==> src/rtl/acq_sequencer.sv <==
// Frame sequencer for the acquisition path: period ticks start a frame of 1-4
// virtual-channel captures, then the readout stream is watched until it goes quiet.
module acq_sequencer #(
    parameter int QUIET = 4,
    parameter int PER_W = 24
) (
    input  logic             clk,
    input  logic             rst_n,
    input  logic             i_enable,
    input  logic [PER_W-1:0] i_period,
    input  logic [15:0]      i_window,
    input  logic [1:0]       i_nvch,
    input  logic             i_clr_ovr,
    input  logic             i_out_vld,
    input  logic             i_out_rdy,
    output logic [1:0]       o_acq_vchn,
    output logic             o_start,
    output logic             o_gate,
    output logic             o_complite,
    output logic             o_busy,
    output logic             o_overrun,
    output logic [15:0]      o_frame_cnt
);
    localparam int QW = $clog2(QUIET + 1);

    typedef enum logic [2:0] {IDLE, WAIT, START, ACQ, DRAIN} state_t;

    state_t           state;
    logic [PER_W-1:0] per_cnt, per_lat, per_eff;
    logic             en_d, en_rise, tick;
    logic [15:0]      wcnt, win_eff, cap_rem;
    logic [1:0]       nv_lat, nv_cur;
    logic [QW-1:0]    qcnt;
    logic             win_done, more_vch, q_inc, q_done;

    // On the enable-rise cycle the period register is not loaded yet, so use the port.
    assign en_rise = i_enable & ~en_d;
    assign per_eff = en_rise ? i_period : per_lat;
    assign tick    = i_enable && (per_eff != '0) && (per_cnt == per_eff - PER_W'(1));

    always_ff @(posedge clk or negedge rst_n) begin
        if (!rst_n) begin
            per_cnt <= '0;
            per_lat <= '0;
            en_d    <= 1'b0;
        end else begin
            en_d <= i_enable;
            if (!i_enable) begin
                per_cnt <= '0;
            end else if (per_eff == '0 || tick) begin
                // A zero period keeps re-sampling so a new nonzero value takes effect.
                per_cnt <= '0;
                per_lat <= i_period;
            end else begin
                per_cnt <= per_cnt + PER_W'(1);
                if (en_rise) per_lat <= i_period;
            end
        end
    end

    // START samples window/nvch straight from the ports; ACQ uses the loaded values.
    assign win_eff  = (i_window == 16'd0) ? 16'd1 : i_window;
    assign cap_rem  = (state == START) ? win_eff : wcnt;
    assign nv_cur   = (state == START) ? i_nvch : nv_lat;
    assign win_done = (cap_rem == 16'd1);
    assign more_vch = (o_acq_vchn < nv_cur);
    assign q_inc    = ~i_out_vld & i_out_rdy;
    assign q_done   = q_inc && (qcnt == QW'(QUIET - 1));

    always_ff @(posedge clk or negedge rst_n) begin
        if (!rst_n) begin
            state       <= IDLE;
            wcnt        <= '0;
            nv_lat      <= '0;
            qcnt        <= '0;
            o_acq_vchn  <= '0;
            o_start     <= 1'b0;
            o_gate      <= 1'b0;
            o_complite  <= 1'b0;
            o_busy      <= 1'b0;
            o_overrun   <= 1'b0;
            o_frame_cnt <= '0;
        end else begin
            o_start <= 1'b0;

            if (tick && state != WAIT) o_overrun <= 1'b1;
            else if (i_clr_ovr)        o_overrun <= 1'b0;

            case (state)
                IDLE: if (i_enable) state <= WAIT;

                WAIT: begin
                    if (!i_enable) begin
                        state <= IDLE;
                    end else if (tick || per_eff == '0) begin
                        state      <= START;
                        o_acq_vchn <= '0;
                        o_start    <= 1'b1;
                        o_gate     <= 1'b1;
                        o_complite <= 1'b1;
                        o_busy     <= 1'b1;
                    end
                end

                START, ACQ: begin
                    if (state == START) nv_lat <= i_nvch;
                    if (!win_done) begin
                        wcnt  <= cap_rem - 16'd1;
                        state <= ACQ;
                    end else if (more_vch) begin
                        o_acq_vchn <= o_acq_vchn + 2'd1;
                        o_start    <= 1'b1;
                        state      <= START;
                    end else begin
                        o_gate     <= 1'b0;
                        o_complite <= 1'b0;
                        qcnt       <= '0;
                        state      <= DRAIN;
                    end
                end

                DRAIN: begin
                    if (i_out_vld) begin
                        qcnt <= '0;
                    end else if (q_done) begin
                        qcnt        <= '0;
                        o_busy      <= 1'b0;
                        o_frame_cnt <= o_frame_cnt + 16'd1;
                        state       <= i_enable ? WAIT : IDLE;
                    end else if (i_out_rdy) begin
                        qcnt <= qcnt + QW'(1);
                    end
                end

                default: state <= IDLE;
            endcase
        end
    end

endmodule

==> config.mk <==
export PLATFORM = asap7
export DESIGN_NAME = acq_sequencer
export DESIGN_NICKNAME = d
export VERILOG_FILES = /design/src/rtl/acq_sequencer.sv
export SDC_FILE = /design/constraint.sdc
export NUM_CORES = 1
export LEC_CHECK = 0
export ABC_CLOCK_PERIOD_IN_PS = 890
export BUFFER_PORTS_ARGS = -buffer_cell BUFx2_ASAP7_75t_R
export CORE_MARGIN = 1.2
export CORE_UTILIZATION = 54
export CORNER = WC
export DETAILED_ROUTE_END_ITERATION = 6
export PLACE_DENSITY = 0.82
export SYNTH_ARGS = -nofsm -noshare
export SYNTH_HDL_FRONTEND = slang
export SYNTH_SLANG_ARGS = --single-unit
==> constraint.sdc <==
# times in ps, capacitances in fF
create_clock -name clk -period 890 [get_ports clk]
set_input_delay 133.5 -clock clk [delete_from_list [all_inputs] [get_ports clk]]
set_output_delay 133.5 -clock clk [all_outputs]
set_load 1 [all_outputs]
Yosys cells after proc, flatten, opt, wreduce, memory -nomap -nowiden --
Cells that the tools add are included.
Word-level totals: word-level logic and storage cells 106, register bits after elaboration 95, output and inout bits 23
Operators by class: reduce and logical (&&, ||, !) cells 21, add/sub/neg operators 6, multiplexer cells 42, magnitude comparators 1, eq/ne operators 18, bitwise gates (word level) 5
Operators with widths (count):
- 2-to-1 mux 24 bit | 4
- 2-to-1 mux 3 bit | 12
- 2-to-1 mux 16 bit | 2
- adder 24 x 1 -> 24 bit, second input constant | 1
- == test 24 bit | 1
- zero test 24 bit | 1
- nonzero test 24 bit | 1
- subtractor 24 x 1 -> 24 bit, second input constant | 1
- adder 16 x 1 -> 16 bit, second input constant | 1
- == test 16 x 1 -> 1 bit, second input constant | 1
- zero test 16 bit | 1
- != test 2 bit, second input constant | 8
- subtractor 16 x 1 -> 16 bit, second input constant | 1
- AND reduction 5 bit | 3
- 2-to-1 mux 1 bit | 13
- one-hot mux 3 bit (4 select lines) | 1
- 2-to-1 mux 2 bit | 5
- == test 3 x 2 -> 1 bit, second input constant | 3
- AND reduction 4 bit | 2
- nonzero test 2 bit | 4
- one-hot mux 1 bit (2 select lines) | 3
- one-hot mux 3 bit (2 select lines) | 1
- logical AND 1 bit | 4
- != test 4 bit, second input constant | 1
- 15 further kinds | 18

Longest topological paths before layout --
Gate-level depths: netlist (run 1).
depth after elaboration 10, mapped depth 14, mapped depth without buffers 10

Worst setup path after synthesis (run 1) --
Ideal clock, no wire load.
kind input port to flip-flop, from in i_enable, to reg per_lat[16], path slack 48.2 ps, data required time 855.8 ps, stages 12, setup time 34.2 ps, buffers on the path 2, arrival 807.6 ps, cells stage by stage AND2x2 > BUFx2 > OR3x1 > NAND2x1 > AND5x1 > XNOR2x2 > OR4x1 > OR4x1 > OA211x2 > NOR2x1 > BUFx2 > OA21x2
Between the ends: longest elaborated chain between the ends 7, elaborated cells between the ends (all ways) 10, those cells by class 1 x add/sub; 1 x eq/ne; 2 x mux; 1 x bitwise; 5 x reduce/logical
RTL lines:
- from (decl) | line 9 | input logic i_enable,
- AND 1 bit | line 37 | assign en_rise = i_enable & ~en_d;
- 2-to-1 mux 24 bit
- subtractor 24 x 1 -> 24 bit or nonzero test 24 bit (tied branches) | line 39 | assign tick = i_enable && (per_eff != '0) && (per_cnt == per_eff - PER_W'(1));
- == test 24 bit or logical AND 1 bit (tied branches) | line 39
- logical AND 1 bit | line 39
- logical OR 1 bit | line 50 | end else if (per_eff == '0 || tick) begin
- 2-to-1 mux 24 bit | line 50
- to (signal assigned) | line 53 | per_lat <= i_period;
- to (signal assigned) | line 56 | if (en_rise) per_lat <= i_period;
- to (decl) | line 29 | logic [PER_W-1:0] per_cnt, per_lat, per_eff;
Several ways; a longest one is shown, not always the timed one. A chain may end at the register's enable or synchronous reset.

Final worst setup path (run 1) --
from reg per_cnt[4], to reg per_cnt[23]
Between the ends: longest elaborated chain between the ends 5, elaborated cells between the ends (all ways) 6, those cells by class 1 x add/sub; 1 x eq/ne; 2 x mux; 2 x reduce/logical
RTL lines:
- from (decl) | line 29
- from (signal assigned) | line 55 | per_cnt <= per_cnt + PER_W'(1);
- parallel branches: the longest is 3 deep, another holds adder 24 x 1 -> 24 bit
- 2-to-1 mux 24 bit (*) | line 50
- 2-to-1 mux 24 bit (*) | line 48 | if (!i_enable) begin
Mark *: on every way between the ends.

==> results.md, run 1 <==
* Status: complete, no violations
* Ys flop type: DFFASRHQNx1
* Worst slew pin tran at 276 ps
* Max Freq at 1210 MHz
* CTS tree: built
* Largest net degree at the start of global routing at 57
* Final Hold Viols at 0
* Final setup viols at 0
* CTS Buf Count at 9
* Ys Warns at 1
* Clk buf depth at 2
* Grt M4 use at 0.0148
* CTS root buffer: BUFx4
* Routed len/inst at 1.94 um
* Number of global-route vias before repair at 6,821
* Core area at 179 um2
* M2 Use GR at 0.220
* DP Wirelength at 1550 um
* First-pass GRT wire length at 3220 um
* Yosys reg bits at 95
* Clock transition at path regs at 45 ps
* Maximum VDD drop at 0.767 mV
* Synth top area share at 0.362
* Final core occ at 0.634
* Detailed Routing Iterations Pass 1 at 4
* GP Congestion at 0.610
* Tcrit/Tclk final at 0.930
* PwrDens at 1780 mW/mm2
* Detailed router's first-iteration violation count at 147
* Routed wire length at 1990 um
* Lkg Pwr at 1160 nW
* Post-cts hold buffer count at 0
* Die W at 16.0 um
* Post-cts sizing count at 0
* Final #Nets at 969
* Clock Skew at 9.32 ps
* Ports at 71
* Initial Util at 0.556
* Proportion of layout cells with a drive suffix above 1 at 0.308
* Std cell rows at 49
* # DRC at 0
* Number of nets with antenna violations after routing at 0
* Worst path required time at 960 ps
* Clk sinks at 95
* Post-Syn Area at 99.4 um2
* Synth cell types at 36
* Syn Area/Cell at 0.132 um2
* Final min period at 828 ps
* WS Path Type: register to register
* IO buf count at 70
* Overflow after GRT at 0
* HP Class: input port to register
* H-tree depth at 3
* Fraction of registers with async set/reset at 1.00
* Most frequent cell after synthesis: DFFASRHQNx1
* M3 Usage GRT at 0.190
* ANT cells at 0
* Critical path startpoint category: register
* Slew Limit Fails at 0
* Worst skew pair latency at 101 ps
* Via count at 7,534
* Max-cap violation count at 0
* Post-CTS setup buffers at 0
* Post-synth top area cell: DFFASRHQNx1
* Crit-path max FO at 5
* Average via count per standard cell at 7.36
* Most Crowded Layer GR: M2
* GRT Total Usage at 0.0938
* Fill count at 1,004
* Setup total negative slack at 0 ps
* Die extent in y at 16.0 um
* Post-synth top cells: DFFASRHQNx1 (95), INVx1 (76), OR3x1 (65)
* RSZ-0062 raised after global routing: false
* Endpoint class of the critical path: register
* Syn Inst Count at 753
* Area contributors post-synth: DFFASRHQNx1 (36%), XNOR2x2 (7.4%), OR3x1 (5.7%), OA21x2 (5.3%), AND3x1 (5.3%)
* Die area at 255 um2
* Worst EP arrival at 898 ps
* Worst slew margin at 0.138
* Register area share after synthesis at 0.362
* Layout area overhead at 14.0%
==> stage by stage <==
step	hold slack (ps)	instance area (um2)	std cells	total power [W]	setup slack (ps)
6_report	41.2	113	1024	0.000201	62.4
4_1_cts	37.6	113	1024	0.000201	65.3
5_1_grt	33.2	113	1024	0.000208	50.5
3_5_place_dp	84.7	111	1008	0.000144	32.3
2_1_floorplan	78.8	103	847	0.000132	48.2
3_3_place_gp	84.5	111	1008	0.000144	37.6
==> worst max-delay path, cell delays in order, from the launching register on <==
cell and delay, ps:
DFFASRHQNx1 120, OR5x1 96, OR4x1 79, OR2x2 54
OR5x1 93, OR3x1 55, OR4x1 78, OR3x1 69
OR4x1 71, XOR2x2 54, AND2x2 28
==> registers in the layout, indices dropped and copies added (netlist names), 2 cells and up <==
name         cells
qcnt             3
state            3
per_lat         24
o_frame_cnt     16
wcnt            16
nv_lat           2
per_cnt         24
o_acq_vchn       2
==> cell families after synthesis <==
kind of cell             after synthesis  share of synthesized area
adder cells (fa/ha/maj)                1                    0.00132
XOR/XNOR                              58                     0.0936
AND/OR/NAND/NOR                      314                      0.291
buffers and inverters                111                     0.0593
other                                  1                   0.000440
flip-flops                            95                      0.362
AO/OA/AOI/OAI                        173                      0.192
==> metal layers <==
metal	vias to the layer above	share of wire	wire length (um)
M1	2865	-	-
M2	4122	0.37	727
M3	477	0.50	997
M4	70	0.092	182
M5	0	0.039	78
M6	0	0	0
M7	-	0	0
==> path summary, 6_finish.rpt <==
kind	start	end	slack, ps	cells after the start
min in group asynchronous	rst_n	per_lat[10]	56	1
worst max register to register	per_cnt[4]	per_cnt[23]	62	10
worst min-delay path	i_clr_ovr	o_overrun	41	2
worst min register to register	qcnt[2]	qcnt[2]	85	1
worst max-delay path	per_cnt[4]	per_cnt[23]	62	10
max in group asynchronous	rst_n	o_acq_vchn[0]	637	2
==> cell type report <==
class	count	area (um2)	area share
clock inverter	6	1.05	0.00927
sequential	95	36.0	0.318
tie	95	4.16	0.0367
clock buffer	10	1.09	0.00966
inverter	76	3.32	0.0294
tap	98	2.86	0.0252
multi-input combinational	546	57.4	0.507
timing repair buffer	98	7.33	0.0648
==> where the power goes <==
group / internal, W / switching (W) / leakage (nW)
combinational: 0.0000300 / 0.0000336 / 917
sequential: 0.0000749 / 0.00000348 / 213
clock: 0.0000210 / 0.0000370 / 28.8
==> cells in the final DEF (no fill, tap or decap), drive strengths merged, types with 10 or more instances in the layout <==
cell type    n
NAND2       56
TIEHI       95
XOR2        12
AND3        60
XNOR2       46
DFFASRHQN   95
AND4        10
OR5         10
OR2         23
NOR2        29
AO21        59
BUF        108
OAI21       21
OR3         65
OR4         22
AND5        10
AND2        23
INV         80
OA21        52
No activity file was read; power rests on OpenSTA's default activity.
==> run 2: changes to the inputs <==
Settings changed: CORE_UTILIZATION 54 to 50, PLACE_DENSITY 0.82 to 0.78.
==> results.md, run 2 (synthesized netlist as in run 1, its figures left out) <==
* PwrDens at 1760 mW/mm2 (-1.2%)
* Grt M4 use at 0.0201 (+0.00538)
* Final min period at 827 ps (-1.01 ps)
* GP Congestion at 0.615 (+0.92%)
* Post-cts sizing count at 0 (unchanged)
* Average via count per standard cell at 7.28 (-1.1%)
* Top delay family on crit path: simple AND/OR/NAND/NOR gates
* Core area at 193 um2 (+8.2%)
* CTS Buf Count at 9 (unchanged)
* Slowest CP cell: DFFASRHQNx1
* Max-cap violation count at 0 (unchanged)
* Max Freq at 1210 MHz (+0.12%)
* ANT cells at 0 (unchanged)
* Final setup viols at 0 (unchanged)
* # DRC at 0 (unchanged)
* Die W at 16.5 um (+3.3%)
* Number of nets with antenna violations after routing at 0 (unchanged)
* Post-CTS setup buffers at 0 (unchanged)
* Worst slew pin tran at 236 ps (-39.9 ps)
* Post-cts hold buffer count at 0 (unchanged)
* Lkg Pwr at 1150 nW (-0.37%)
* M2 Use GR at 0.213 (-0.00711)
* First-pass GRT wire length at 3190 um (-0.99%)
* Post-Layout Cell Count at 1,028 (+0.39%)
* Most Crowded Layer GR: M2
* Fill count at 1,043 (+3.9%)
* IO buf count at 70 (unchanged)
* Overflow after GRT at 0 (unchanged)
* Status: complete, no violations
* Initial Util at 0.514 (-0.0424)
* Slew Limit Fails at 0 (unchanged)
* Final #Nets at 969 (unchanged)
* Clock Skew at 9.75 ps (+0.434 ps)
* DP Wirelength at 1560 um (+0.45%)
* CTS tree: built
* HP Class: input port to register
* Clk sinks at 95 (unchanged)
* Final Hold Viols at 0 (unchanged)
* # placed instances at 1,012 (+0.40%)
* Tcrit/Tclk final at 0.929 (-0.00113)
* Routed len/inst at 1.96 um (+1.0%)
* Crit-path cells: AND2x2 -> OR4x1 -> AOI22x1 -> BUFx2 -> OA211x2 -> XNOR2x2 -> OR4x1 -> OR4x1 -> OA211x2 -> BUFx2 -> OR3x1 -> OAI21x1
* Via count at 7,480 (-0.72%)
* Die extent in y at 16.5 um (+3.3%)
* CP max stage delay at 117 ps (-3 ps)
* Detailed Routing Iterations Pass 1 at 4 (unchanged)
* Endpoint class of the critical path: register
* Worst skew pair latency at 100 ps (about the same)
* WS Path Type: register to register
* H-tree depth at 3 (unchanged)
* Largest net degree at the start of global routing at 50 (-12%)
* Setup total negative slack at 0 ps (unchanged)
* Clock transition at path regs at 49 ps (+3 ps)
* Area occupied by multi-input gates at 57.4 um2 (unchanged)
* Crit-path max FO at 22 (+17)
* M3 Usage GRT at 0.186 (-0.00334)
* Worst EP arrival at 895 ps (-3 ps)
* Proportion of layout cells with a drive suffix above 1 at 0.308 (unchanged)
* Die area at 272 um2 (+6.8%)
* Critical path buffers and inverters at 2 (+2)
* Worst slew margin at 0.263 (+0.125)
* Sequential cell area at 36.0 um2 (unchanged)
* GRT Total Usage at 0.0901 (-0.00368)
* Critical path startpoint category: register
* Std cell rows at 51 (+4.1%)
* Detailed router's first-iteration violation count at 187 (+27%)
* Crit path top cell by count: OR4x1
* Ports at 71 (unchanged)
* Routed wire length at 2010 um (+1.4%)
* RSZ-0062 raised after global routing: false
* Maximum VDD drop at 0.731 mV (-4.7%)
* Number of global-route vias before repair at 6,680 (-2.1%)
* Worst path required time at 959 ps (-2 ps)
* Commonest cells after routing, fill and taps aside: DFFASRHQNx1 (95), TIEHIx1 (95), BUFx2 (94)
* Layout area overhead at 14.1%
* Biggest regs: per_cnt: 24 flops, per_lat: 24 flops
* Clk buf depth at 2 (unchanged)
* CTS root buffer: BUFx4
-- run 2: worst register-to-register path, stage delays in order (launching register included) --
cell and delay, ps:
DFFASRHQNx1 117, AND2x2 63, OR4x1 89, AOI22x1 40, BUFx2 52, OA211x2 46
XNOR2x2 56, OR4x1 57, OR4x1 70, OA211x2 58, BUFx2 67, OR3x1 66
OAI21x1 14
-- run 2: path summary, 6_finish.rpt --
kind                                start          to  slack, ps  cells after the start
min in group asynchronous           rst_n     wcnt[9]         49                      1
worst max register to register       en_d  per_lat[1]         63                     12
worst max-delay path                 en_d  per_lat[1]         63                     12
worst min register to register    qcnt[2]     qcnt[2]         83                      1
max in group asynchronous           rst_n  per_lat[2]        645                      2
worst min-delay path            i_clr_ovr   o_overrun         34                      2
-- run 2: layout make-up --
class	instances	share of cell area
multi-input cells	546	0.506
clock inverters	6	0.0111
tie cells	95	0.0366
well taps	102	0.0262
inverters	76	0.0293
clock buffers	10	0.00874
flip-flops and latches	95	0.317
repair buffers	98	0.0643
-- run 2: where the power goes --
group | leakage, nW | switching, W | total (W) | internal (W)
Combinational | 916 | 0.0000336 | 0.0000644 | 0.0000299
Sequential | 213 | 0.00000347 | 0.0000786 | 0.0000749
Clock | 26.2 | 0.0000371 | 0.0000561 | 0.0000190
Total | 1150 | 0.0000742 | 0.000199 | 0.000124
-- run 2: per-layer routing --
metal | routed length (um) | share of wire | up-vias
M1 | - | - | 2865
M2 | 754 | 0.37 | 4101
M3 | 1010 | 0.50 | 453
M4 | 197 | 0.098 | 61
M5 | 52 | 0.026 | 0
M6 | 0 | 0 | 0
M7 | 0 | 0 | -
-- run 2: per-stage QoR --
stage	setup WS [ps]	utilization	hold WS, ps	instance area, um2	power (W)
6_report	63.5	0.587	34.4	113	0.000199
5_1_grt	43.4	0.587	27.2	113	0.000206
4_1_cts	64.8	0.587	31.9	113	0.000200
3_5_place_dp	26.2	0.575	85.7	111	0.000145
3_3_place_gp	32.8	0.575	84.4	111	0.000144
2_1_floorplan	48.2	-	78.8	103	0.000132
==> run 3: changes to the inputs <==
Settings changed: CORE_UTILIZATION 50 to 35, PLACE_DENSITY 0.78 to 0.61.
==> results.md, run 3 (synthesized netlist as in run 1, its figures left out) <==
* Ports at 71 (unchanged)
* ANT cells at 0 (unchanged)
* Tcrit/Tclk final at 0.929 (about the same)
* Worst slew margin at 0.233 (-0.0304)
* Max Freq at 1210 MHz (about the same)
* Number of nets with antenna violations after routing at 0 (unchanged)
* Clock Skew at 9.53 ps (-0.219 ps)
* Overflow after GRT at 0 (unchanged)
* # DRC at 0 (unchanged)
* CTS tree: built
* Die area at 371 um2 (+36%)
* Initial Util at 0.359 (-0.155)
* Crit-path max FO at 24 (+9.1%)
* Hold path start: i_clr_ovr
* Worst path required time at 959 ps (about the same)
* R2R depth at 12 (unchanged)
* Worst slew pin tran at 245 ps (+9.73 ps)
* Critical path startpoint category: register
* Crit-path cells: AND2x2 -> OR4x1 -> AOI22x1 -> AND5x1 -> BUFx2 -> AND3x1 -> XNOR2x2 -> AO211x2 -> OA211x2 -> NOR2x1 -> BUFx3 -> OA21x2
* Detailed router's first-iteration violation count at 158 (-16%)
* Maximum VDD drop at 0.508 mV (-31%)
* GP Congestion at 0.572 (-6.9%)
* Worst EP arrival at 896 ps (about the same)
* Biggest regs: per_cnt: 24 flops, per_lat: 24 flops
* H-tree depth at 3 (unchanged)
* Die extent in y at 19.3 um (+17%)
* Final Instance Area at 114 um2 (+0.31%)
* Proportion of layout cells with a drive suffix above 1 at 0.309 (+0.000747)
* WHS Path Cells at 2 (unchanged)
* Post-cts sizing count at 0 (unchanged)
* RSZ-0062 raised after global routing: false
* Endpoint class of the critical path: register
* RR Endpoint: per_lat[9]
* Final #Nets at 970 (+0.10%)
* Std cell rows at 61 (+20%)
* Clock transition at path regs at 46 ps (-3 ps)
* Die W at 19.3 um (+17%)
* Placement Cell Area at 112 um2 (+0.62%)
* CP max stage delay at 117 ps (about the same)
* Post-cts hold buffer count at 0 (unchanged)
* Post-CTS setup buffers at 0 (unchanged)
* Setup WS pre-CTS at 30.0 ps (+3.82 ps)
* Largest net degree at the start of global routing at 58 (+16%)
* Clk buf depth at 2 (unchanged)
* # placed instances at 1,033 (+2.1%)
* Via count at 7,497 (+0.23%)
* Final worst slack at 63.5 ps (+0.0772 ps)
* Slew Limit Fails at 0 (unchanged)
* IO buf count at 70 (unchanged)
* Routed len/inst at 2.02 um (+3.3%)
* GRT Total Usage at 0.0694 (-0.0207)
* Core area at 277 um2 (+43%)
* Layout area overhead at 14.5%
* Slowest CP cell: DFFASRHQNx1
* Number of global-route vias before repair at 6,711 (+0.46%)
* Final Hold Viols at 0 (unchanged)
* Post-Layout Cell Count at 1,049 (+2.0%)
* Reg-to-Reg Start: en_d
* First-pass GRT wire length at 3350 um (+5.0%)
* Worst skew pair latency at 99 ps (about the same)
* Routed wire length at 2120 um (+5.4%)
* Reg-to-reg slack, setup at 64 ps (about the same)
* PwrDens at 1800 mW/mm2 (+2.8%)
* Average via count per standard cell at 7.15 (-1.8%)
* Max-cap violation count at 0 (unchanged)
* Hold Path End: o_overrun
* DP Wirelength at 1640 um (+5.6%)
* CTS Buf Count at 9 (unchanged)
* Commonest cells after routing, fill and taps aside: DFFASRHQNx1 (95), TIEHIx1 (95), BUFx2 (94)
* Hold slack at 40.0 ps (+5.63 ps)
* Setup total negative slack at 0 ps (unchanged)
* WS Path Type: register to register
* Status: complete, no violations
* Detailed Routing Iterations Pass 1 at 3 (-1)
* Lkg Pwr at 1160 nW (+0.78%)
* Clk sinks at 95 (unchanged)
* Final min period at 826 ps (-0.0772 ps)
* HP Class: input port to register
* Final setup viols at 0 (unchanged)
* CTS root buffer: BUFx4
[run 3: cell count changes in the layout (fill, tap and decap cells not counted)]
cell	previous run	this run
BUFx8	0	4
CKINVDCx5p33	2	0
BUFx3	3	2
BUFx5	0	1
CKINVDCx6p67	1	0
INVx3	2	1
INVx5	0	1
[run 3: metal layers]
metal / global-route usage / wire, um / share of wire
M7: 0 / 0 / 0
M6: 0 / 0 / 0
M5: 0.0154 / 55 / 0.026
M4: 0.0141 / 130 / 0.061
M3: 0.140 / 1050 / 0.49
M2: 0.169 / 892 / 0.42
[run 3: through the flow]
stage                     total power, W  utilization
final                           0.000205        0.411
after global routing            0.000213        0.411
after CTS                       0.000207        0.411
after detailed placement        0.000145        0.404
after global placement          0.000145        0.404
after floorplan                 0.000132            -
[run 3: worst max-delay path: cells and delay by family, from the launching register on]
kind | cells | cell delay, ps
AOI/OAI and AO/OA | 4 | 191
xor gates and xnor gates | 1 | 64
buffers and inverters | 2 | 111
DFF | 1 | 117
and+or+nand+nor | 5 | 299
[run 3: worst max-delay path by stage]
stage	startpoint	end	slack (ps)
global placement	i_enable	per_lat[12]	39
floorplan	i_enable	per_lat[16]	48
CTS	en_d	per_lat[12]	72
global route	en_d	per_lat[13]	43
finish	en_d	per_lat[9]	64
detailed placement	i_enable	per_lat[9]	30
[run 3: final cells by class]
cell class	count	area [um2]
tie cells	95	4.16
repair buffers	99	7.39
flip-flops and latches	95	36.0
multi-input cells	546	57.4
well taps	122	3.56
clock inverters	3	0.292
clock buffers	13	1.62
fillers	1458	163
inverters	76	3.32
[run 3: power by group]
part	total (W)	internal (W)	switching, W	leakage (nW)
sequential	0.0000786	0.0000749	0.00000344	213
combinational	0.0000646	0.0000299	0.0000337	918
clock	0.0000622	0.0000277	0.0000344	33.0
